Note: the PDK is modified. The flow below ran on IHP SG13G2 with a modified .lib file, in which the cells' delays, pin capacitances and power were randomly rescaled. The results are therefore not those of the original IHP SG13G2. The other PDK files (.lef, .gds, wire RC) are unchanged.

## src/rtl/adder_share_pkg.sv

```systemverilog
// Shared types and helpers for blocks that time-share the 4-input pipelined adder.
package adder_share_pkg;

   localparam int unsigned W_DEFAULT   = 16;
   localparam int unsigned OPS_PER_REQ = 4;
   // Widest requester ID supported (NUM_REQ up to 8); narrower configs use the low bits.
   localparam int unsigned ID_MAX_W    = 3;

   typedef struct packed {
      logic                valid;
      logic [ID_MAX_W-1:0] id;
   } tag_t;

   function automatic int unsigned sum_w(input int unsigned w);
      return w + 2;
   endfunction

   function automatic int unsigned op_offset(input int unsigned req, input int unsigned op,
                                             input int unsigned w);
      return (req * OPS_PER_REQ + op) * w;
   endfunction

endpackage

```

## src/rtl/adder_share_arbiter_rr_arbiter.sv

```systemverilog
// Combinational round-robin arbiter: first set request at or above ptr (modulo NUM_REQ) wins.
module rr_arbiter #(
   parameter int unsigned NUM_REQ = 4,
   parameter int unsigned IDW     = $clog2(NUM_REQ)
) (
   input  logic [NUM_REQ-1:0] req_i,
   input  logic [IDW-1:0]     ptr_i,
   output logic [NUM_REQ-1:0] gnt_c_o,
   output logic [IDW-1:0]     gnt_idx_c_o,
   output logic               any_c_o
);

   int unsigned cand;

   always_comb begin
      gnt_c_o     = '0;
      gnt_idx_c_o = '0;
      any_c_o     = 1'b0;
      cand        = 0;
      for (int unsigned k = 0; k < NUM_REQ; k++) begin
         cand = (32'(ptr_i) + k) % NUM_REQ;
         if (!any_c_o && req_i[IDW'(cand)]) begin
            any_c_o                = 1'b1;
            gnt_c_o[IDW'(cand)]    = 1'b1;
            gnt_idx_c_o            = IDW'(cand);
         end
      end
   end

endmodule

```

## src/rtl/adder_share_arbiter.sv

```systemverilog
// Round-robin front end for one shared pipelined 4-input adder; returns each sum tagged
// with the requester that issued it, one accept and at most one response per cycle.
module adder_share_arbiter
   import adder_share_pkg::*;
#(
   parameter int unsigned W       = W_DEFAULT,
   parameter int unsigned NUM_REQ = 4,
   parameter int unsigned ADD_LAT = 2,
   parameter int unsigned IDW     = $clog2(NUM_REQ)
) (
   input  logic                           clk,
   input  logic                           rst,
   input  logic [NUM_REQ-1:0]             req_valid,
   output logic [NUM_REQ-1:0]             req_ready,
   input  logic [NUM_REQ*OPS_PER_REQ*W-1:0] req_ops,
   output logic [W-1:0]                   add_in1,
   output logic [W-1:0]                   add_in2,
   output logic [W-1:0]                   add_in3,
   output logic [W-1:0]                   add_in4,
   input  logic [sum_w(W)-1:0]            add_out,
   output logic                           rsp_valid,
   output logic [IDW-1:0]                 rsp_id,
   output logic [sum_w(W)-1:0]            rsp_data,
   output logic                           busy
);

   localparam int unsigned CNT_W = $clog2(ADD_LAT + 1);

   logic [NUM_REQ-1:0] gnt_c;
   logic [IDW-1:0]     gnt_idx_c;
   logic               xfer_c;

   logic [IDW-1:0]     rr_ptr_q, rr_ptr_d;
   logic [CNT_W-1:0]   inflight_q, inflight_d;
   logic [W-1:0]       add_in_q [OPS_PER_REQ];
   logic [W-1:0]       add_in_d [OPS_PER_REQ];
   tag_t               tag_q [ADD_LAT];
   tag_t               tag_d [ADD_LAT];
   logic [W-1:0]       ops_arr [NUM_REQ][OPS_PER_REQ];
   logic               leave_c;
   logic               unused_tag_bits;

   rr_arbiter #(
      .NUM_REQ (NUM_REQ),
      .IDW     (IDW)
   ) u_rr_arbiter (
      .req_i       (req_valid),
      .ptr_i       (rr_ptr_q),
      .gnt_c_o     (gnt_c),
      .gnt_idx_c_o (gnt_idx_c),
      .any_c_o     (xfer_c)
   );

   // Unpack the flat operand bus into a requester x operand array.
   for (genvar gi = 0; gi < NUM_REQ; gi++) begin : g_req
      for (genvar gj = 0; gj < OPS_PER_REQ; gj++) begin : g_op
         assign ops_arr[gi][gj] = req_ops[op_offset(gi, gj, W) +: W];
      end
   end

   assign req_ready = rst ? '0 : gnt_c;
   assign leave_c   = tag_q[ADD_LAT-1].valid;

   always_comb begin
      rr_ptr_d   = rr_ptr_q;
      inflight_d = inflight_q;
      for (int unsigned j = 0; j < OPS_PER_REQ; j++) begin
         add_in_d[j] = '0;
      end
      tag_d[0] = '0;
      for (int unsigned i = 1; i < ADD_LAT; i++) begin
         tag_d[i] = tag_q[i-1];
      end

      if (xfer_c) begin
         for (int unsigned j = 0; j < OPS_PER_REQ; j++) begin
            add_in_d[j] = ops_arr[gnt_idx_c][j];
         end
         tag_d[0].valid = 1'b1;
         tag_d[0].id    = ID_MAX_W'(gnt_idx_c);
         rr_ptr_d       = (gnt_idx_c == IDW'(NUM_REQ - 1)) ? '0 : gnt_idx_c + IDW'(1);
      end

      // A simultaneous accept and retire leaves the count unchanged.
      if (xfer_c && !leave_c) begin
         inflight_d = inflight_q + CNT_W'(1);
      end else if (!xfer_c && leave_c) begin
         inflight_d = inflight_q - CNT_W'(1);
      end
   end

   always_ff @(posedge clk or posedge rst) begin
      if (rst) begin
         rr_ptr_q   <= '0;
         inflight_q <= '0;
         for (int unsigned j = 0; j < OPS_PER_REQ; j++) begin
            add_in_q[j] <= '0;
         end
         for (int unsigned i = 0; i < ADD_LAT; i++) begin
            tag_q[i] <= '0;
         end
      end else begin
         rr_ptr_q   <= rr_ptr_d;
         inflight_q <= inflight_d;
         for (int unsigned j = 0; j < OPS_PER_REQ; j++) begin
            add_in_q[j] <= add_in_d[j];
         end
         for (int unsigned i = 0; i < ADD_LAT; i++) begin
            tag_q[i] <= tag_d[i];
         end
      end
   end

   assign add_in1   = add_in_q[0];
   assign add_in2   = add_in_q[1];
   assign add_in3   = add_in_q[2];
   assign add_in4   = add_in_q[3];
   assign rsp_valid = tag_q[ADD_LAT-1].valid;
   assign rsp_id    = tag_q[ADD_LAT-1].id[IDW-1:0];
   assign rsp_data  = add_out;
   assign busy      = (inflight_q != '0);

   assign unused_tag_bits = ^tag_q[ADD_LAT-1].id;

endmodule

```

## config.mk

```make
export PLATFORM = ihp-sg13g2
export DESIGN_NAME = adder_share_arbiter
export DESIGN_NICKNAME = d
export VERILOG_FILES = /design/src/rtl/adder_share_pkg.sv /design/src/rtl/adder_share_arbiter_rr_arbiter.sv /design/src/rtl/adder_share_arbiter.sv
export SDC_FILE = /design/constraint.sdc
export NUM_CORES = 1
export LEC_CHECK = 0
export ABC_CLOCK_PERIOD_IN_PS = 3210
export BUFFER_PORTS_ARGS = -buffer_cell sg13g2_buf_2
export CORE_MARGIN = 30
export CORE_UTILIZATION = 45
export DETAILED_ROUTE_END_ITERATION = 16
export LIB_FILES = /design/modified/sg13g2_stdcell_typ_1p20V_25C.lib
export PLACE_DENSITY = 0.91
export SLEW_MARGIN = 25
export SYNTH_ARGS = -nofsm -noshare
export SYNTH_HDL_FRONTEND = slang
export SYNTH_SLANG_ARGS = --single-unit
```

## constraint.sdc

```tcl
create_clock -name clk -period 3.21 [get_ports clk]
set_input_delay 0.1605 -clock clk [delete_from_list [all_inputs] [get_ports clk]]
set_output_delay 0.1605 -clock clk [all_outputs]
set_load 0.01 [all_outputs]
```

## ihp-sg13g2_excerpts/config.mk

```make
# From ihp-sg13g2/config.mk (excerpt)
# The design's config.mk overrides what is set with ?=.
export DONT_USE_CELLS += \
sg13g2_lgcp_1 \
sg13g2_sighold \
sg13g2_slgcp_1 \
sg13g2_dfrbp_2
export IO_PLACER_V ?= Metal2
export IO_PLACER_H ?= Metal3
export CORE_MARGIN ?= 17.5
export PLACE_DENSITY ?= 0.65
export MIN_ROUTING_LAYER    ?= Metal2
export MAX_ROUTING_LAYER    ?= Metal5
```

## ihp-sg13g2_excerpts/tech.lef

```lef
# From ihp-sg13g2/lef/sg13g2_tech.lef (excerpt)
LAYER Metal2
  TYPE ROUTING ;
  DIRECTION VERTICAL ;
  PITCH 0.48 ;
  WIDTH 0.20 ;
END Metal2
LAYER Metal3
  TYPE ROUTING ;
  DIRECTION HORIZONTAL ;
  PITCH 0.42 ;
  WIDTH 0.20 ;
END Metal3
LAYER Metal4
  TYPE ROUTING ;
  DIRECTION VERTICAL ;
  PITCH 0.48 ;
  WIDTH 0.20 ;
END Metal4
LAYER Metal5
  TYPE ROUTING ;
  DIRECTION HORIZONTAL ;
  PITCH 0.42 ;
  WIDTH 0.20 ;
END Metal5
# From ihp-sg13g2/lef/sg13g2_stdcell.lef (excerpt)
SITE CoreSite
  CLASS CORE ;
  SIZE 0.48 BY 3.78 ;
END CoreSite
```

## ihp-sg13g2_excerpts/setRC.tcl

```tcl
# From ihp-sg13g2/setRC.tcl (excerpt)
# Resistance in kohm and capacitance in pF, per um of wire. Final timing uses extracted values instead.
set_layer_rc -layer Metal2 -resistance 2.53519E-03 -capacitance 1.69121E-04
set_layer_rc -layer Metal3 -resistance 1.54329E-03 -capacitance 1.82832E-04
set_layer_rc -layer Metal4 -resistance 6.31424E-04 -capacitance 1.66454E-04
set_layer_rc -layer Metal5 -resistance 6.84051E-04 -capacitance 8.57431E-05
set_wire_rc -signal -resistance 2.07259E-03 -capacitance 1.73072E-04
set_wire_rc -clock -resistance 2.48603E-03 -capacitance 1.44812E-04
```

## ihp-sg13g2_excerpts/modified/cells.lib

```liberty
/* modified .lib: these are not the original PDK's values */
/* Excerpt of the modified library that the flow read. It holds, for a selection of cell families,
   the type with the most instances after synthesis of run 1. Some cells of the worst setup path
   after layout of run 1 are included. Some of that path's arcs have their delay table, with only
   the index points near the path's slews and loads. Where several tables fit an arc's edges, the
   slowest sets its delay; tables that set no delay on this path are left out. Further tables are
   examples, with their first few index points only. Everything else is left out. */
/* /design/modified/sg13g2_stdcell_typ_1p20V_25C.lib (modified) */
library (sg13g2_stdcell_typ_1p20V_25C) {
  delay_model : table_lookup;
  capacitive_load_unit (1,pf);
  leakage_power_unit : "1pW";
  time_unit : "1ns";
  voltage_unit : "1V";
  nom_voltage : 1.2;
  power_lut_template (POWER_7x7ds1) {
    variable_1 : input_transition_time;
    variable_2 : total_output_net_capacitance;
  }
  lu_table_template (TIMING_DELAY_7x7ds1) {
    variable_1 : input_net_transition;
    variable_2 : total_output_net_capacitance;
  }
  power_lut_template (passive_POWER_7x1ds1) {
    variable_1 : input_transition_time;
  }
  cell (sg13g2_a21o_1) {
    area : 12.7008;
    pin (X) {
      direction : "output";
      function : "((A1*A2)+B1)";
      timing () {
        related_pin : "A2";
        timing_sense : positive_unate;
        timing_type : combinational;
        when : "!B1";
        cell_fall (TIMING_DELAY_7x7ds1) {
          index_1 ("0.0186, 0.0966");
          index_2 ("0.001, 0.0234, 0.039");
          values ( \
            "0.0623429, 0.10232, 0.124752", \
            "0.0817185, 0.122104, 0.144497" \
          );
        }
      }
    }
    pin (A1) {
      direction : "input";
      capacitance : 0.00233712;
      rise_capacitance : 0.00233058;
      fall_capacitance : 0.00234366;
    }
    pin (A2) {
      direction : "input";
      capacitance : 0.00241431;
      rise_capacitance : 0.0024522;
      fall_capacitance : 0.00237642;
    }
    pin (B1) {
      direction : "input";
      capacitance : 0.0022632;
      rise_capacitance : 0.00231853;
      fall_capacitance : 0.00220789;
    }
  }
  cell (sg13g2_a21oi_1) {
    area : 9.072;
    pin (Y) {
      direction : "output";
      function : "!((A1*A2)+B1)";
      timing () {
        related_pin : "A2";
        timing_sense : negative_unate;
        timing_type : combinational;
        cell_fall (TIMING_DELAY_7x7ds1) {
          index_1 ("0.0186, 0.0966");
          index_2 ("0.001, 0.0234, 0.039");
          values ( \
            "0.0271104, 0.0857107, 0.125397", \
            "0.0449656, 0.108861, 0.148877" \
          );
        }
      }
    }
    pin (A1) {
      direction : "input";
      capacitance : 0.00259197;
      rise_capacitance : 0.00256789;
      fall_capacitance : 0.00261605;
    }
    pin (A2) {
      direction : "input";
      capacitance : 0.00262256;
      rise_capacitance : 0.00266241;
      fall_capacitance : 0.00258272;
    }
    pin (B1) {
      direction : "input";
      capacitance : 0.00247533;
      rise_capacitance : 0.00253597;
      fall_capacitance : 0.0024147;
    }
  }
  cell (sg13g2_a221oi_1) {
    area : 14.5152;
    cell_leakage_power : 205.213;
    pin (Y) {
      direction : "output";
      function : "!((A1*A2)+(B1*B2)+C1)";
      internal_power () {
        related_pin : "C1";
        rise_power (POWER_7x7ds1) {
          index_1 ("0.0186, 0.0966, 0.174");
          index_2 ("0.001, 0.0234");
          values ( \
            "0.00292143, 0.00316638", \
            "0.00280911, 0.00297904", \
            "0.00291463, 0.00298292" \
          );
        }
      }
    }
    pin (A1) {
      direction : "input";
      capacitance : 0.00255123;
      rise_capacitance : 0.00252947;
      fall_capacitance : 0.00257299;
    }
    pin (A2) {
      direction : "input";
      capacitance : 0.00258212;
      rise_capacitance : 0.00262365;
      fall_capacitance : 0.0025406;
    }
    pin (B1) {
      direction : "input";
      capacitance : 0.0025151;
      rise_capacitance : 0.00250794;
      fall_capacitance : 0.00252225;
    }
    pin (B2) {
      direction : "input";
      capacitance : 0.00259771;
      rise_capacitance : 0.00265331;
      fall_capacitance : 0.00254211;
    }
    pin (C1) {
      direction : "input";
      capacitance : 0.00245607;
      rise_capacitance : 0.0025227;
      fall_capacitance : 0.00238945;
    }
  }
  cell (sg13g2_and3_1) {
    area : 12.7008;
    cell_leakage_power : 120.263;
    pin (X) {
      direction : "output";
      function : "(A*B*C)";
      timing () {
        related_pin : "A";
        timing_sense : positive_unate;
        timing_type : combinational;
        cell_rise (TIMING_DELAY_7x7ds1) {
          index_1 ("0.0186, 0.0966, 0.174");
          index_2 ("0.001, 0.0234, 0.039");
          values ( \
            "0.0773143, 0.142337, 0.180145", \
            "0.104662, 0.170123, 0.208179", \
            "0.12457, 0.191352, 0.229426" \
          );
        }
      }
    }
    pin (A) {
      direction : "input";
      capacitance : 0.00185108;
      rise_capacitance : 0.00184588;
      fall_capacitance : 0.00185627;
    }
    pin (B) {
      direction : "input";
      capacitance : 0.00183552;
      rise_capacitance : 0.00186627;
      fall_capacitance : 0.00180477;
    }
    pin (C) {
      direction : "input";
      capacitance : 0.00184141;
      rise_capacitance : 0.00188093;
      fall_capacitance : 0.0018019;
    }
  }
  cell (sg13g2_buf_1) {
    area : 7.2576;
    cell_leakage_power : 118.039;
    pin (X) {
      direction : "output";
      function : "A";
      timing () {
        related_pin : "A";
        timing_sense : positive_unate;
        timing_type : combinational;
        cell_rise (TIMING_DELAY_7x7ds1) {
          index_1 ("0.0186, 0.0966, 0.174, 0.3294, 0.6408");
          index_2 ("0.0234, 0.039, 0.0648, 0.108");
          values ( \
            "0.0588106, 0.0810344, 0.117718, 0.178994", \
            "0.0761063, 0.0983663, 0.134992, 0.196362", \
            "0.0870973, 0.109315, 0.146002, 0.207291", \
            "0.103379, 0.125555, 0.162076, 0.223293", \
            "0.126994, 0.14898, 0.185455, 0.246444" \
          );
        }
      }
    }
    pin (A) {
      direction : "input";
      capacitance : 0.00187861;
      rise_capacitance : 0.00190297;
      fall_capacitance : 0.00185426;
    }
  }
  cell (sg13g2_dfrbpq_1) {
    area : 48.9888;
    cell_leakage_power : 597.304;
    pin (Q) {
      direction : "output";
      function : "IQ";
      timing () {
        related_pin : "CLK";
        timing_sense : non_unate;
        timing_type : rising_edge;
        cell_rise (TIMING_DELAY_7x7ds1) {
          index_1 ("0.0186, 0.0966");
          index_2 ("0.001, 0.0234");
          values ( \
            "0.0984766, 0.13958", \
            "0.122146, 0.163612" \
          );
        }
      }
    }
    pin (CLK) {
      direction : "input";
      capacitance : 0.00293586;
      rise_capacitance : 0.00314751;
      fall_capacitance : 0.00268893;
      internal_power () {
        rise_power (passive_POWER_7x1ds1) {
          index_1 ("0.0186, 0.0966");
          values ( \
            "0.0129248, 0.0124728" \
          );
        }
      }
    }
    pin (D) {
      direction : "input";
      capacitance : 0.0015048;
      rise_capacitance : 0.0014941;
      fall_capacitance : 0.0015155;
    }
    pin (RESET_B) {
      direction : "input";
      capacitance : 0.00539186;
      rise_capacitance : 0.00540239;
      fall_capacitance : 0.00538308;
    }
    ff (IQ,IQN) {
      clear : "RESET_B'";
      clocked_on : "CLK";
      next_state : "D";
    }
  }
  cell (sg13g2_inv_1) {
    area : 5.4432;
    cell_leakage_power : 74.3438;
    pin (Y) {
      direction : "output";
      function : "!(A)";
      timing () {
        related_pin : "A";
        timing_sense : negative_unate;
        timing_type : combinational;
        cell_rise (TIMING_DELAY_7x7ds1) {
          index_1 ("0.0186, 0.0966, 0.174");
          index_2 ("0.001, 0.0234, 0.039");
          values ( \
            "0.0180969, 0.0747093, 0.112761", \
            "0.0350534, 0.112094, 0.151661", \
            "0.0435242, 0.141706, 0.185889" \
          );
        }
      }
    }
    pin (A) {
      direction : "input";
      capacitance : 0.00289612;
      rise_capacitance : 0.00294839;
      fall_capacitance : 0.00284387;
    }
  }
  cell (sg13g2_mux2_1) {
    area : 18.144;
    cell_leakage_power : 184.754;
    pin (X) {
      direction : "output";
      function : "(!S*A0)+(S*A1)";
      timing () {
        related_pin : "S";
        timing_sense : negative_unate;
        timing_type : combinational;
        when : "(A0 * !A1)";
        cell_fall (TIMING_DELAY_7x7ds1) {
          index_1 ("0.0186, 0.0966, 0.174, 0.3294");
          index_2 ("0.001, 0.0234");
          values ( \
            "0.0748478, 0.110529", \
            "0.0928757, 0.128518", \
            "0.104364, 0.139943", \
            "0.120842, 0.156472" \
          );
        }
      }
      internal_power () {
        related_pin : "S";
        rise_power (POWER_7x7ds1) {
          index_1 ("0.0186, 0.0966");
          index_2 ("0.001, 0.0234");
          values ( \
            "0.00707988, 0.00737675", \
            "0.00700864, 0.00729045" \
          );
        }
      }
    }
    pin (A0) {
      direction : "input";
      capacitance : 0.00280836;
      rise_capacitance : 0.00285124;
      fall_capacitance : 0.00276546;
    }
    pin (A1) {
      direction : "input";
      capacitance : 0.00291346;
      rise_capacitance : 0.00295617;
      fall_capacitance : 0.00287074;
    }
    pin (S) {
      direction : "input";
      capacitance : 0.00510081;
      rise_capacitance : 0.00514756;
      fall_capacitance : 0.00505407;
    }
  }
  cell (sg13g2_nand2b_1) {
    area : 9.072;
    pin (Y) {
      direction : "output";
      function : "!(!A_N*B)";
      timing () {
        related_pin : "A_N";
        timing_sense : positive_unate;
        timing_type : combinational;
        cell_rise (TIMING_DELAY_7x7ds1) {
          index_1 ("0.0186, 0.0966");
          index_2 ("0.001, 0.0234");
          values ( \
            "0.0474018, 0.106982", \
            "0.0777514, 0.137851" \
          );
        }
      }
    }
    pin (A_N) {
      direction : "input";
      capacitance : 0.00179374;
      rise_capacitance : 0.00181768;
      fall_capacitance : 0.00176981;
    }
    pin (B) {
      direction : "input";
      capacitance : 0.0024203;
      rise_capacitance : 0.00251497;
      fall_capacitance : 0.00232563;
    }
  }
  cell (sg13g2_nand3b_1) {
    area : 12.7008;
    cell_leakage_power : 88.7858;
    pin (Y) {
      direction : "output";
      function : "!(!A_N*B*C)";
    }
    pin (A_N) {
      direction : "input";
      capacitance : 0.00177805;
      rise_capacitance : 0.00180202;
      fall_capacitance : 0.00175407;
    }
    pin (B) {
      direction : "input";
      capacitance : 0.00237847;
      rise_capacitance : 0.00246303;
      fall_capacitance : 0.0022939;
    }
    pin (C) {
      direction : "input";
      capacitance : 0.00239187;
      rise_capacitance : 0.00248892;
      fall_capacitance : 0.00229482;
    }
  }
  cell (sg13g2_nor2_1) {
    area : 7.2576;
    cell_leakage_power : 111.117;
    pin (Y) {
      direction : "output";
      function : "!(A+B)";
      timing () {
        related_pin : "A";
        timing_sense : negative_unate;
        timing_type : combinational;
        cell_rise (TIMING_DELAY_7x7ds1) {
          index_1 ("0.0966, 0.174");
          index_2 ("0.039, 0.0648");
          values ( \
            "0.176473, 0.265742", \
            "0.193456, 0.282784" \
          );
        }
      }
    }
    pin (A) {
      direction : "input";
      capacitance : 0.00285824;
      rise_capacitance : 0.00283145;
      fall_capacitance : 0.00288503;
    }
    pin (B) {
      direction : "input";
      capacitance : 0.00274392;
      rise_capacitance : 0.0028132;
      fall_capacitance : 0.00267462;
    }
  }
  cell (sg13g2_o21ai_1) {
    area : 9.072;
    cell_leakage_power : 163.366;
    pin (Y) {
      direction : "output";
      function : "!((A1+A2)*B1)";
      timing () {
        related_pin : "A1";
        timing_sense : negative_unate;
        timing_type : combinational;
        cell_rise (TIMING_DELAY_7x7ds1) {
          index_1 ("0.0186, 0.0966, 0.174");
          index_2 ("0.001, 0.0234");
          values ( \
            "0.0441154, 0.147594", \
            "0.0629299, 0.168981", \
            "0.0751634, 0.187285" \
          );
        }
      }
    }
    pin (A1) {
      direction : "input";
      capacitance : 0.00269724;
      rise_capacitance : 0.00277134;
      fall_capacitance : 0.00262314;
    }
    pin (A2) {
      direction : "input";
      capacitance : 0.00267248;
      rise_capacitance : 0.00282203;
      fall_capacitance : 0.00252293;
    }
    pin (B1) {
      direction : "input";
      capacitance : 0.0025677;
      rise_capacitance : 0.0026397;
      fall_capacitance : 0.00249571;
    }
  }
  cell (sg13g2_or2_1) {
    area : 9.072;
    cell_leakage_power : 81.5754;
    pin (X) {
      direction : "output";
      function : "(A+B)";
      timing () {
        related_pin : "A";
        timing_sense : positive_unate;
        timing_type : combinational;
        cell_rise (TIMING_DELAY_7x7ds1) {
          index_1 ("0.0186, 0.0966, 0.174");
          index_2 ("0.001, 0.0234");
          values ( \
            "0.0496027, 0.10766", \
            "0.0823068, 0.140825", \
            "0.103397, 0.16268" \
          );
        }
      }
    }
    pin (A) {
      direction : "input";
      capacitance : 0.00254281;
      rise_capacitance : 0.00253308;
      fall_capacitance : 0.00255254;
    }
    pin (B) {
      direction : "input";
      capacitance : 0.00236603;
      rise_capacitance : 0.00241943;
      fall_capacitance : 0.00231263;
    }
  }
  cell (sg13g2_xnor2_1) {
    area : 14.5152;
    cell_leakage_power : 148.023;
    pin (Y) {
      direction : "output";
      function : "!(A^B)";
      timing () {
        related_pin : "A";
        timing_sense : non_unate;
        timing_type : combinational;
        cell_rise (TIMING_DELAY_7x7ds1) {
          index_1 ("0.0186, 0.0966");
          index_2 ("0.001, 0.0234");
          values ( \
            "0.0380773, 0.13049", \
            "0.0573565, 0.153008" \
          );
        }
      }
    }
    pin (A) {
      direction : "input";
      capacitance : 0.00455365;
      rise_capacitance : 0.00458053;
      fall_capacitance : 0.00452677;
    }
    pin (B) {
      direction : "input";
      capacitance : 0.00412153;
      rise_capacitance : 0.00413878;
      fall_capacitance : 0.00410428;
    }
  }
}
```

The following results are with the modified .lib, not the original.
* Word level (Yosys, flattened, before mapping) *
Cells that the tools add are included.

operators by class
  add/sub/neg operators = 6
  $mul = 0
  div/mod/pow operators = 0
  order comparisons = 9
  eq/ne operators = 1
  shifts and indexed selects = 0
  multiplexer cells = 37
  bitwise logic cells = 4
  reductions and logical operators = 16

operator list
  kind                                                                                 number
  64-bit 2-to-1 mux                                                                    3
  64-bit binary-select mux with 2-bit select                                           1
  4-bit 2-to-1 mux                                                                     6
  2-bit 2-to-1 mux                                                                     7
  2-bit by 3-bit < comparator with 1-bit output, second input constant                 4
  1-bit 2-to-1 mux                                                                     12
  4-bit bitwise OR                                                                     3
  1-bit logical AND                                                                    9
  1-bit binary-select mux with 2-bit select                                            4
  1-bit demux with 2-bit select                                                        4
  2-bit by 1-bit greater-or-equal comparator with 1-bit output, second input constant  4
  2-bit by 1-bit adder with 2-bit output, second input constant                        3
  1-bit logical NOT                                                                    5
  2-bit adder, second input constant                                                   2
  2-bit nonzero test                                                                   2
  3-bit greater-or-equal comparator, second input constant                             1
  2-bit inverter with 3-bit output                                                     1
  2-bit equality test, second input constant                                           1
  2-bit by 1-bit subtractor with 2-bit output, second input constant                   1

storage, ports and cells
  register bits = 74
  bits in latches = 0
  RAM bits = 0
  memory bits (read-only) = 0
  bits of input ports = 280
  output and inout bits = 90
  word-level logic and storage cells = 83
  memories = 0

* Depth between registers and ports, before layout *
Gate-level depths: netlist of run 1.

  depth after elaboration = 17
  gate-level depth with buffers = 10
  depth with buffers taken out = 5

* By module *
Synthesis of run 1 repeated with hierarchy kept, for this count alone.

second synthesis, totals
  cell total of the unflattened synthesis = 294
  area, all modules = 7785.6 um^2

by module, submodules not included
  module               instances  cells an instance  area an instance (um^2)  seq. area each (um^2)
  adder_share_arbiter  1          263                7457.2                   3625.2
  rr_arbiter           1          31                 328.4                    0.0

* Worst setup path after synthesis of run 1 *
No wires, ideal clock.

  path type = input-to-output
  from = in rst
  to = out req_ready[0]
  data arrival time = 1.461 ns
  data required time = 3.049 ns
  setup slack = 1.589 ns
  stages = 2
  buffers on the path = 0
  cell sequence = inv_1 -> and3_1

between the ends
  longest elaborated chain between the ends = 1

ends and longest elaborated chain
  element           RTL line                   text
  start, declared   adder_share_arbiter.sv:12  input logic rst,
  4-bit 2-to-1 mux  adder_share_arbiter.sv:61  assign req_ready = rst ? '0 : gnt_c;
  end, declared     adder_share_arbiter.sv:14  output logic [NUM_REQ-1:0] req_ready,

No other way between the ends.

* Use of the excerpt's cells after synthesis of run 1 *
cells by type
  library cell      number  area of all instances (um^2)
  dfrbpq_1          74      3625.2
  o21ai_1           67      607.8
  a221oi_1          66      958.0
  a21o_1            65      825.6
  mux2_1            64      1161.2
  nand3b_1          64      812.9
  buf_1             33      239.5
  nor2_1            8       58.1
  inv_1             5       27.2
  a21oi_1           4       36.3
  nand2b_1          4       36.3
  xnor2_1           3       43.5
  and3_1            2       25.4
  or2_1             2       18.1
  other types (12)  66      898.0
  all cells         527     9373.1

* Cell delays on the worst setup path of the routed design of run 1 *
Extracted parasitics: loads include the wires, and delays are computed at the effective capacitance, not at the whole load.

launch
  path type = reg-to-reg
  clock arrival at the launching flip-flop = 0.1213 ns

arcs
  library cell  arc       transitions   wire delay to the input (ns)  slew at the input (ns)  fanout  load capacitance (pF)  arc delay (ns)
  dfrbpq_1      CLK to Q  rise to rise  0.0000                        0.0118                  5       0.0195                 0.1303
  nand2b_1      A_N to Y  rise to rise  0.0001                        0.0546                  1       0.0045                 0.0708
  a21oi_1       A2 to Y   rise to fall  0.0000                        0.0309                  7       0.0268                 0.0980
  nor2_1        A to Y    fall to rise  0.0002                        0.1046                  7       0.0423                 0.1894
  buf_1         A to X    rise to rise  0.0003                        0.2139                  5       0.0278                 0.0974
  buf_1         A to X    rise to rise  0.0003                        0.0613                  5       0.0368                 0.0871
  buf_1         A to X    rise to rise  0.0006                        0.0793                  6       0.0330                 0.0856
  buf_1         A to X    rise to rise  0.0006                        0.0714                  8       0.0555                 0.1156
  mux2_1        S to X    rise to fall  0.0011                        0.1176                  1       0.0060                 0.1039
  a21o_1        A2 to X   fall to fall  0.0001                        0.0226                  1       0.0034                 0.0677

end of the path
  data arrival time = 1.1704 ns
  data required time = 3.2591 ns
  setup slack = 2.0888 ns

The following results are with the modified .lib, not the original.
==> results.txt, run 1 <==
----------------------------------------------------
[Hold path]
  Class of the most critical hold timing path ... flip-flop to flip-flop
  Min-Delay Path Depth ... 0

[Synth]
  Net count after synthesis ... 807
  Synthesized netlist cell count ... about 530
  Average cell area after synthesis ... approximately 18 um2
  Flop and latch count out of synthesis ... 74
  Netlist area before placement ... 9370 um2
  Seq/Total Area, Yosys ... just under 40%
  Number of warnings reported in the yosys synthesis log ... 1
  Distinct cell type count after synthesis ... 26

[Pwr]
  Leakage power ... between 600 and 700 nW
  Sw Pwr ... 0.000974 W
  Internal ... 0.00343 W
  Sw Ratio ... around 22%
  Combinational Power Share ... 28.0%
  Sequential fraction of design power ... a little under half
  Worst vdd rail ir drop ... 0.00342 V
  Fraction of power consumed by the clock network ... 26.4%
  Power per cell area ... about 340 nW/um2

[Critical path]
  Critical path class ... flip-flop to flip-flop
  Crit path launch type ... flip-flop
  Data arrival at the endpoint of the critical path ... 1.17 ns
  Number of cells on the worst reg-to-reg path ... 9
  Endpoint required time on the critical path ... between 3 and 4 ns
  CP Capture Type ... flip-flop
  Maximum fanout along the worst path ... 8

[Timing]
  RSZ-0062 raised after global routing ... no
  Pins over their fanout limit ... 1
  Fin. max-slew vios ... 0
  Fin Setup TNS ... 0 ns
  Count of endpoints failing setup in the final report ... 0
  Worst hold slack ... ~0.12 ns
  Highest achievable clock rate ... approximately 900 MHz
  Share of the clock period used by the worst path ... between 30% and 40%
  Headroom to the max-slew limit ... 91.5%
  Clock period minus final worst setup slack ... around 1.1 ns
  Fin Clk Skew ... 0.00253 ns
  Slew at the pin closest to its max-slew limit ... 0.214 ns
  Hold Violations, Final ... 0

[Final layout]
  Area grow syn2layout ... 38.5%
  Number of diodes ... 0
  Fraction of final layout cells sized beyond drive strength 1 ... about two fifths
  Fin nets ... 1178

[Die]
  Count of inserted tapcells ... 0
  Starting density of the core ... 45.3%
  I/O pin count ... 370
  Die span in x ... between 200 and 250 um
  Area of the core region ... about 21000 um2
  Die area ... about 42000 um2
  Die height ... ~200 um
  Row count ... 38

[Global routing]
  Via count of the first global-routing pass ... ~5700
  Largest net degree at the start of global routing ... 17
  All-Layer GR Usage ... approximately a tenth
  Antenna violations before repair ... 0
  Overall overflow remaining after global route ... 0
  Global-route wire length before repair ... 45000 um

[Drt]
  Via count ... 5629
  Mean routed wirelength per cell ... approximately 36 um
  Final antenna-violating net count ... 0
  Metal3 wirelength from detailed routing ... 15200 um
  Metal2 wire length ... between 15000 and 20000 um
  Routed wl Metal4 ... between 1000 and 1500 um
  Final Routed Wirelength ... roughly 32000 um
  First DRT Iteration DRCs ... about 500
  DRC errors left ... 0
  Top routing layer in use ... Metal4
  Detailed-route vias per instance ... about 6.2
  Number of detailed-routing iterations run before antenna repair ... 5

[CTS]
  CTS Root Buffer Type ... sg13g2_buf_8
  Post-cts hold buffer count ... 0
  Number of gates given a new drive strength after cts ... 0
  CTS tree ... built
  Total CTS buffers ... 17
  Largest buffer count on any clock path ... 2
  Clock latency on the worst-skew pair ... approximately 0.12 ns
  Clock slew at reported path FFs ... roughly 0.01 ns
  Clk sink count ... 74
  H-tree depth ... 4
  Post-CTS setup-driven buffer insertion count ... 0

[Place]
  Routability Congestion ... ~0.63
  Number of input and output port buffers inserted ... approximately 330
  HPWL after detailed placement ... ~28000 um

[Run status]
  Status ... finished, violations left
  Violations in the final reports ... max-fanout violations

[Run]
  Count of maximum capacitance violations ... 0

----------------------------------------------------
==> worst max-delay path, cell delays in order, from the launching register on <==
cell and delay, ns:
sg13g2_dfrbpq_1 0.13, sg13g2_nand2b_1 0.07, sg13g2_a21oi_1 0.10, sg13g2_nor2_1 0.19, sg13g2_buf_1 0.10, sg13g2_buf_1 0.09
sg13g2_buf_1 0.09, sg13g2_buf_1 0.12, sg13g2_mux2_1 0.10, sg13g2_a21o_1 0.07
==> metal layers <==
layer,vias to the layer above,track usage (%)
Metal1,2800,-
Metal2,2606,23.4
Metal3,223,16.4
Metal4,0,0.305
Metal5,-,0
==> synth_stat cells, drive strengths merged <==
master	instances	area, um2
a21o	65	826
a21oi	4	36.3
a221oi	66	958
a22oi	3	32.5
and2	1	9.07
and3	2	25.4
buf	87	1010
dfrbpq	74	3630
inv	5	27.2
mux2	64	1160
nand2	3	25.4
nand2b	4	36.3
nand3	1	9.07
nand3b	64	813
nor2	8	58.1
nor2b	3	34.5
o21ai	67	608
or2	2	18.1
or3	1	12.7
xnor2	3	43.5
==> area by class of cell <==
type	count	area, um2
Multi-Input combinational cell	361	4710
Inverter	5	27.2
Clock buffer	23	836
Timing Repair Buffer	439	3790
Sequential cell	74	3630
Fill cell	1059	7700
==> registers in the layout (all words and copies together) (netlist names) <==
signal	cells
rsp_id	2
add_in1	16
rr_ptr_q	2
inflight_q	2
rsp_valid	1
add_in3	16
add_in2	16
add_in4	16
tag_d	3
==> cells in the final DEF, fill, tap and decap left out, drive strengths merged <==
master | Yosys | routed
nand3b | 64 | 64
or2 | 2 | 2
o21ai | 67 | 67
a21oi | 4 | 4
buf | 87 | 462
mux2 | 64 | 64
nor2 | 8 | 8
xnor2 | 3 | 3
or3 | 1 | 1
inv | 5 | 5
and2 | 1 | 1
and3 | 2 | 2
nor2b | 3 | 3
dfrbpq | 74 | 74
a21o | 65 | 65
nand3 | 1 | 1
nand2b | 4 | 4
a22oi | 3 | 3
a221oi | 66 | 66
nand2 | 3 | 3
==> final timing paths <==
check,slack (ns),from,end
worst max-delay path,2.09,rr_ptr_q[0],add_in3[8]
worst max register to register,2.09,rr_ptr_q[0],add_in3[8]
min in group asynchronous,0.28,rst,add_in3[1]
worst min-delay path,0.12,tag_d[3],rsp_valid
worst min register to register,0.12,tag_d[3],rsp_valid
max in group asynchronous,2.46,rst,add_in2[7]
==> per-stage QoR <==
stage	cells	cell area, um2	util (%)	setup WS (ns)	power (W)
floorplan	527	9370	-	1.59	0.00279
global placement	879	12100	58.7	2.12	0.00322
detailed placement	879	12100	58.7	2.03	0.00325
CTS	902	13000	62.8	2.10	0.00443
global route	902	13000	62.8	2.03	0.00458
finish	902	13000	62.8	2.09	0.00441
==> power by group through the flow <==
| stage | clock [W] | combinational, W | sequential, W |
|---|---|---|---|
| after global routing | 0.00121 | 0.00135 | 0.00203 |
| after floorplan | 0 | 0.000703 | 0.00208 |
| after CTS | 0.00118 | 0.00124 | 0.00201 |
| after detailed placement | 0 | 0.00123 | 0.00202 |
| after global placement | 0 | 0.00121 | 0.00201 |
| final | 0.00116 | 0.00124 | 0.00201 |
==> cells by family after synthesis <==
group,count (synthesis),share of synthesized area (%)
muxes,64,12.4
AOI/OAI and AO/OA,205,26.2
DFF,74,38.7
buffers and inverters,92,11.1
and+or+nand+nor,89,11.1
xor gates and xnor gates,3,0.465
(Power assumes the default switching activity.)
==> run 2: changes to the inputs <==
- ABC_AREA: not set -> 1
- ABC_CLOCK_PERIOD_IN_PS: 3210 -> 1040
- PLACE_DENSITY: 0.91 -> 0.89
- clock period: 3.21 -> 1.04 ns (I/O delays scaled with it)
The following results are with the modified .lib, not the original.
==> run 2 against run 1 <==
Net effect:
- the run still ends with max-fanout violations unresolved
- die area rose by 7.0%
- non-clock buffer count rose by 31
- wire length rose by 9.8%
==> results.txt, run 2 <==
----------------------------------------------------
[Run status]
  Status ... finished, violations left
  Violations in the final reports ... max-fanout violations

[Timing]
  Highest achievable clock rate ... 1060 MHz (+19%)
  Fin. max-slew vios ... 0 (unchanged)
  Slew at the pin closest to its max-slew limit ... 0.123 ns (-0.0910 ns)
  RSZ-0062 raised after global routing ... no
  Fin Clk Skew ... 0.00245 ns (-0.0000750 ns)
  Pins over their fanout limit ... 1 (unchanged)
  Share of the clock period used by the worst path ... 90.9% (+56 points)
  Hold Violations, Final ... 0 (unchanged)
  Fin Setup TNS ... 0 ns (unchanged)
  Clock period minus final worst setup slack ... 0.946 ns (-0.176 ns)
  Headroom to the max-slew limit ... 95.1% (+3.6 points)
  Count of endpoints failing setup in the final report ... 0 (unchanged)

[Synth]
  Netlist area before placement ... 10300 um2 (+9.9%)
  Flip-flop cell with the highest count after synthesis ... sg13g2_dfrbpq_1
  Seq/Total Area, Yosys ... 35.2% (-3.5 points)
  Average cell area after synthesis ... 12.6 um2 (-29%)
  Synth area leaders ... sg13g2_dfrbpq_1 35%, sg13g2_nor3_1 19%, sg13g2_nor2b_1 11%
  Portion of synthesized cell area occupied by the leading cell type ... 35.2% (-3.5 points)
  Cell with the most instances after synthesis ... sg13g2_nor3_1
  Library cell occupying the most area in the post-synthesis netlist ... sg13g2_dfrbpq_1
  Net count after synthesis ... 1101 (+36%)
  Synthesized netlist cell count ... 821 (+56%)
  Flop and latch count out of synthesis ... 74 (unchanged)
  Distinct cell type count after synthesis ... 25 (-3.8%)
  Post-synth top cells ... 221 x sg13g2_nor3_1, 155 x sg13g2_nor2_1, 130 x sg13g2_nor2b_1
  Number of warnings reported in the yosys synthesis log ... 1 (unchanged)

[Die]
  Count of inserted tapcells ... 0 (unchanged)
  Die span in x ... 211 um (+3.4%)
  Die height ... 211 um (+3.4%)
  Area of the core region ... 22200 um2 (+7.4%)
  Die area ... 44700 um2 (+7.0%)
  Starting density of the core ... 46.4% (+1.1 points)
  Row count ... 39 (+2.6%)
  I/O pin count ... 370 (unchanged)

[CTS]
  CTS Root Buffer Type ... sg13g2_buf_8
  Total CTS buffers ... 17 (unchanged)
  Clock latency on the worst-skew pair ... 0.12 ns (about the same)
  Clock slew at reported path FFs ... 0.01 ns (about the same)
  H-tree depth ... 4 (unchanged)
  Largest buffer count on any clock path ... 2 (unchanged)
  Post-cts hold buffer count ... 0 (unchanged)
  CTS tree ... built
  Clk sink count ... 74 (unchanged)

[Global routing]
  Via count of the first global-routing pass ... 6625 (+16%)
  Overall overflow remaining after global route ... 0 (unchanged)
  Global routing usage on Metal4 ... 0.185% (-0.12 points)
  Metal2 Track Usage GR ... 26.0% (+2.6 points)
  Layer with the highest usage after global routing ... Metal2
  Antenna violations before repair ... 0 (unchanged)
  Metal3 routing resource usage after global routing ... 15.3% (-1.1 points)
  All-Layer GR Usage ... 10.1% (+0.26 points)
  Global-route wire length before repair ... 49900 um (+11%)
  Largest net degree at the start of global routing ... 17 (unchanged)

[Critical path]
  Crit path launch type ... flip-flop
  Highest-delay cell along the critical path ... sg13g2_dfrbpq_2
  List of cells traversed by the critical path ... buf_2, inv_8, nor2_1, nor2_1, nor2_1, nor2_2, inv_2, nor3_2, nand2_2, nand2_2, buf_2, buf_1, buf_1, nor3_1, nor2_1, nor2b_2
  Data arrival at the endpoint of the critical path ... 1.00 ns (-0.17 ns)
  Cell class contributing the biggest share of worst-path delay ... simple AND/OR/NAND/NOR gates
  Maximum single-stage delay on the critical path ... 0.11 ns (-0.08 ns)
  Most Frequent Cell on Critical Path ... sg13g2_nor2_1
  CP Capture Type ... flip-flop
  Buffer and inverter count on the worst path ... 6 (+2)
  Critical path class ... flip-flop to flip-flop
  Endpoint required time on the critical path ... 1.09 ns (-2.17 ns)
  Maximum fanout along the worst path ... 7 (-1)

[Drt]
  DRC errors left ... 0 (unchanged)
  Routed wl Metal4 ... 1280 um (+13%)
  Mean routed wirelength per cell ... 28.7 um (-19%)
  Metal2 wire length ... 19200 um (+22%)
  Number of detailed-routing iterations run before antenna repair ... 5 (unchanged)
  First DRT Iteration DRCs ... 398 (-22%)
  Via count ... 6724 (+19%)
  Metal3 wirelength from detailed routing ... 14800 um (-2.7%)
  Final Routed Wirelength ... 35300 um (+9.8%)
  Detailed-route vias per instance ... 5.47 (-12%)
  Final antenna-violating net count ... 0 (unchanged)

[Place]
  HPWL after detailed placement ... 30800 um (+10%)
  Number of input and output port buffers inserted ... 333 (unchanged)
  Routability Congestion ... 0.618 (-2.3%)

[Run]
  Count of maximum capacitance violations ... 0 (unchanged)

[Hold path]
  Class of the most critical hold timing path ... input port to flip-flop

[Final layout]
  Leading cell types in the layout, fill and taps excluded ... 360 x sg13g2_buf_2, 221 x sg13g2_nor3_1, 155 x sg13g2_nor2_1
  Fin nets ... 1505 (+28%)
  Number of diodes ... 0 (unchanged)
  Most common cell after layout, fill and taps aside ... sg13g2_buf_2
  Fraction of final layout cells sized beyond drive strength 1 ... 36.5% (-3.3 points)
  Area grow syn2layout ... 39.6%

----------------------------------------------------
## run 2: metrics by stage
step	util [%]	instances	worst slack, ns	cell area, um2	hold WS (ns)
after detailed placement	60.7	1200	0.0238	13500	0.104
after CTS	64.5	1223	0.0358	14300	0.0678
after global routing	64.7	1229	0.00628	14400	0.0694
final	64.7	1229	0.0944	14400	0.0818
after floorplan	-	821	0.298	10300	0.115
after global placement	60.7	1200	0.0602	13500	0.104
## run 2: cell type report
cell class | instances | area (um2)
Sequential cell | 74 | 3630
Clock buffer | 23 | 836
Multi-Input combinational cell | 587 | 5430
Fill cell | 1209 | 7840
Inverter | 75 | 426
Timing Repair Buffer | 470 | 4060
## run 2: kinds of logic after synthesis
family                 after synthesis  share of synthesized area (%)
buffers and inverters              160                           12.3
flip-flops                          74                           35.2
AND/OR/NAND/NOR                    571                           50.8
XOR/XNOR                             5                          0.704
AO/OA/AOI/OAI                       11                           1.09
## run 2: path summary, 6_finish.rpt
kind                               from     endpoint  slack, ns  cells after the start
max                         rr_ptr_q[0]  add_in1[14]       0.09                     16
min                        req_ops[186]  add_in4[10]       0.08                      5
max reg2reg                 rr_ptr_q[0]  add_in1[14]       0.09                     16
min reg2reg                    tag_d[0]    rsp_id[0]       0.12                      0
max in group asynchronous           rst  add_in3[12]       0.64                      5
min in group asynchronous           rst     tag_d[3]       0.12                      2
## run 2: worst register-to-register path, stage delays in order (launching register included)
cell and delay [ns]:
sg13g2_dfrbpq_2 0.11, sg13g2_buf_2 0.05, sg13g2_inv_8 0.03, sg13g2_nor2_1 0.02, sg13g2_nor2_1 0.04, sg13g2_nor2_1 0.03, sg13g2_nor2_2 0.05, sg13g2_inv_2 0.04
sg13g2_nor3_2 0.08, sg13g2_nand2_2 0.07, sg13g2_nand2_2 0.04, sg13g2_buf_2 0.04, sg13g2_buf_1 0.08, sg13g2_buf_1 0.07, sg13g2_nor3_1 0.03, sg13g2_nor2_1 0.06
sg13g2_nor2b_2 0.02
## run 2: metal layers
metal	part of all wire, %	up-vias
Metal5	0	-
Metal4	3.6	0
Metal3	42	247
Metal2	54	2998
Metal1	-	3479
## run 2: what timing repair did
| item | in CTS | in global routing |
|---|---|---|
| setup endpoints to repair | 1 | 56 |
| setup buffers | 0 | 6 |
| pin swaps | 0 | 1 |
| resized for setup | 2 | 4 |
Power of run 2 is left out: the tool's default activity adds up to more than one toggle a clock period on the data nets, which glitch-free logic cannot reach.
==> run 3: changes to the inputs <==
- ABC_AREA: 1 -> not set
- PLACE_DENSITY: 0.89 -> 0.91
- RECOVER_POWER: not set -> 25
The following results are with the modified .lib, not the original.
==> run 3 against run 2 <==
Net effect:
- the run still ends with max-fanout violations unresolved
- wire length fell by 5.2%
- clock-buffer cell count did not move
- design area fell by 9.0%
- final cell count fell by 25%
- flip-flop and latch count did not move
- worst setup slack improved by 0.085 ns
- die area fell by 6.5%
- sequential share of layout area rose by 2.5 points
- first-iteration DRC count rose by 46%
- fmax rose by 9.9%
- non-clock buffer count fell by 15
- critical endpoint is now add_in2[1]
==> results.txt, run 3 (same netlist as run 1, synthesis figures left out) <==
----------------------------------------------------
[Critical path]
  Maximum fanout along the worst path ... 8 (+1)
  Number of cells on the worst reg-to-reg path ... 8 (-8)
  Most Frequent Cell on Critical Path ... sg13g2_buf_1
  List of cells traversed by the critical path ... inv_1, a221oi_1, buf_1, buf_1, buf_1, o21ai_1, a221oi_1, a21o_1
  Crit path launch type ... flip-flop
  R2r setup slk ... 0.18 ns (+0.09 ns)
  Launching instance or port of the critical path ... rr_ptr_q[0]
  Terminus of the critical flop-to-flop path ... add_in2[1]
  Endpoint required time on the critical path ... 1.09 ns (about the same)
  Critical path class ... flip-flop to flip-flop
  Cell class contributing the biggest share of worst-path delay ... compound AO/OA/AOI/OAI gates
  Data arrival at the endpoint of the critical path ... 0.91 ns (-0.09 ns)
  Maximum single-stage delay on the critical path ... 0.14 ns (+0.03 ns)
  Worst reg2reg startpoint ... rr_ptr_q[0]
  CP Capture Type ... flip-flop
  Highest-delay cell along the critical path ... sg13g2_dfrbpq_1
  Buffer and inverter count on the worst path ... 4 (-2)

[Timing]
  Fin Clk Skew ... 0.00261 ns (+0.000157 ns)
  Pins over their fanout limit ... 1 (unchanged)
  Highest achievable clock rate ... 1160 MHz (+9.9%)
  Hold Violations, Final ... 0 (unchanged)
  Share of the clock period used by the worst path ... 82.7% (-8.2 points)
  Clock period minus final worst setup slack ... 0.860 ns (-0.0851 ns)
  Slew at the pin closest to its max-slew limit ... 0.189 ns (+0.0662 ns)
  Fin Setup TNS ... 0 ns (unchanged)
  Fin. max-slew vios ... 0 (unchanged)
  Count of endpoints failing setup in the final report ... 0 (unchanged)
  RSZ-0062 raised after global routing ... no
  Headroom to the max-slew limit ... 92.5% (-2.6 points)

[Global routing]
  Antenna violations before repair ... 0 (unchanged)
  Via count of the first global-routing pass ... 5808 (-12%)
  Largest net degree at the start of global routing ... 17 (unchanged)
  All-Layer GR Usage ... 10.3% (+0.20 points)
  Global-route wire length before repair ... 46800 um (-6.2%)
  Overall overflow remaining after global route ... 0 (unchanged)

[CTS]
  Clock latency on the worst-skew pair ... 0.12 ns (about the same)
  Post-cts hold buffer count ... 0 (unchanged)
  Clk sink count ... 74 (unchanged)
  Post-CTS setup-driven buffer insertion count ... 0 (unchanged)
  Clock slew at reported path FFs ... 0.01 ns (about the same)
  CTS tree ... built
  Number of gates given a new drive strength after cts ... 0 (-2)
  Largest buffer count on any clock path ... 2 (unchanged)
  Total CTS buffers ... 17 (unchanged)
  H-tree depth ... 4 (unchanged)
  CTS Root Buffer Type ... sg13g2_buf_8

[Run]
  Count of maximum capacitance violations ... 0 (unchanged)

[Final layout]
  Leading cell types in the layout, fill and taps excluded ... 328 x sg13g2_buf_2, 127 x sg13g2_buf_1, 74 x sg13g2_dfrbpq_1
  Fin nets ... 1194 (-21%)
  Number of diodes ... 0 (unchanged)
  Area grow syn2layout ... 39.7% (about the same)
  Final cell count without fillers ... 918 (-25%)
  Most common cell after layout, fill and taps aside ... sg13g2_buf_2
  Fraction of final layout cells sized beyond drive strength 1 ... 38.6% (+2.1 points)

[Run status]
  Status ... finished, violations left
  Violations in the final reports ... max-fanout violations

[Hold path]
  Class of the most critical hold timing path ... input port to flip-flop
  Min-Delay Path Depth ... 4 (-1)
  HP Start ... req_ops[11]
  Hold Path Sink ... add_in1[11]

[Drt]
  Metal3 wirelength from detailed routing ... 15400 um (+3.5%)
  Routed wl Metal4 ... 1180 um (-8.1%)
  DRC errors left ... 0 (unchanged)
  Via count ... 5717 (-15%)
  First DRT Iteration DRCs ... 581 (+46%)
  Final Routed Wirelength ... 33500 um (-5.2%)
  Final antenna-violating net count ... 0 (unchanged)
  Number of detailed-routing iterations run before antenna repair ... 5 (unchanged)
  Mean routed wirelength per cell ... 36.5 um (+27%)
  Metal2 wire length ... 16900 um (-12%)
  Detailed-route vias per instance ... 6.23 (+14%)

[Die]
  Area of the core region ... 20700 um2 (-6.9%)
  Starting density of the core ... 45.3% (-1.1 points)
  Die height ... 204 um (-3.3%)
  Die span in x ... 204 um (-3.3%)
  Row count ... 38 (-2.6%)
  I/O pin count ... 370 (unchanged)
  Count of inserted tapcells ... 0 (unchanged)
  Die area ... 41700 um2 (-6.5%)

[Pwr]
  Worst vdd rail ir drop ... just over 0.01 V
  Leakage power ... between 600 and 700 nW
  Power per cell area ... approximately 1000 nW/um2

[Place]
  Placed instance count ... 895 (-25%)
  Number of input and output port buffers inserted ... 333 (unchanged)
  HPWL after detailed placement ... 28700 um (-7.0%)
  Routability Congestion ... 0.641 (+3.7%)

----------------------------------------------------
[run 3: changes by cell type in the layout (fill, tap and decap cells not counted), sizes merged, moves of 4 or more]
cell / previous run / this run
nor2: 163 / 8
nor2b: 135 / 3
nand3b: 0 / 64
nand2b: 0 / 4
a21o: 0 / 65
nor3: 263 / 0
nand2: 8 / 3
buf: 493 / 478
mux2: 0 / 64
o21ai: 3 / 67
a221oi: 1 / 66
inv: 75 / 5
[run 3: report_power, final]
part           internal, W  total (W)  switching (W)
registers          0.00605    0.00622       0.000169
clock network      0.00267    0.00361       0.000940
logic              0.00190    0.00388        0.00198
[run 3: layout make-up]
type / count / area [um2]
Timing Repair Buffer: 455 / 3900
Inverter: 5 / 27.2
Multi-Input combinational cell: 361 / 4710
Sequential cell: 74 / 3630
Clock buffer: 23 / 836
Fill cell: 1052 / 7590
[run 3: worst reg2reg max path, stage delays in order (launching register included)]
cell	delay, ns
sg13g2_dfrbpq_1	0.14
sg13g2_inv_1	0.07
sg13g2_a221oi_1	0.13
sg13g2_buf_1	0.09
sg13g2_buf_1	0.08
sg13g2_buf_1	0.08
sg13g2_o21ai_1	0.05
sg13g2_a221oi_1	0.09
sg13g2_a21o_1	0.06
[run 3: how the worst max path moves through the flow]
| stage | endpoint | slack [ns] | cells after the start |
|---|---|---|---|
| finish | add_in2[1] | 0.18 | 8 |
| global route | add_in3[15] | 0.11 | 8 |
| CTS | add_in2[14] | 0.19 | 8 |
| detailed placement | add_in2[1] | 0.20 | 8 |
| global placement | add_in3[12] | 0.26 | 9 |
| floorplan | req_ready[0] | 0.19 | 2 |
[run 3: through the flow]
stage	setup slack (ns)	hold slack, ns	util, %	cell area (um2)	total power [W]
global placement	0.261	0.104	59.4	12300	0.0100
CTS	0.194	0.0629	63.4	13100	0.0138
finish	0.180	0.0801	63.3	13100	0.0137
floorplan	0.194	0.115	-	9380	0.00859
global route	0.105	0.0656	63.3	13100	0.0142
detailed placement	0.202	0.104	59.4	12300	0.0101
[run 3: routing by layer]
layer	up-vias	global-route usage [%]	part of all wire, %
Metal5	-	0	0.021
Metal4	4	0.347	3.5
Metal3	240	16.8	46
Metal2	2642	24.9	51
Metal1	2831	-	-
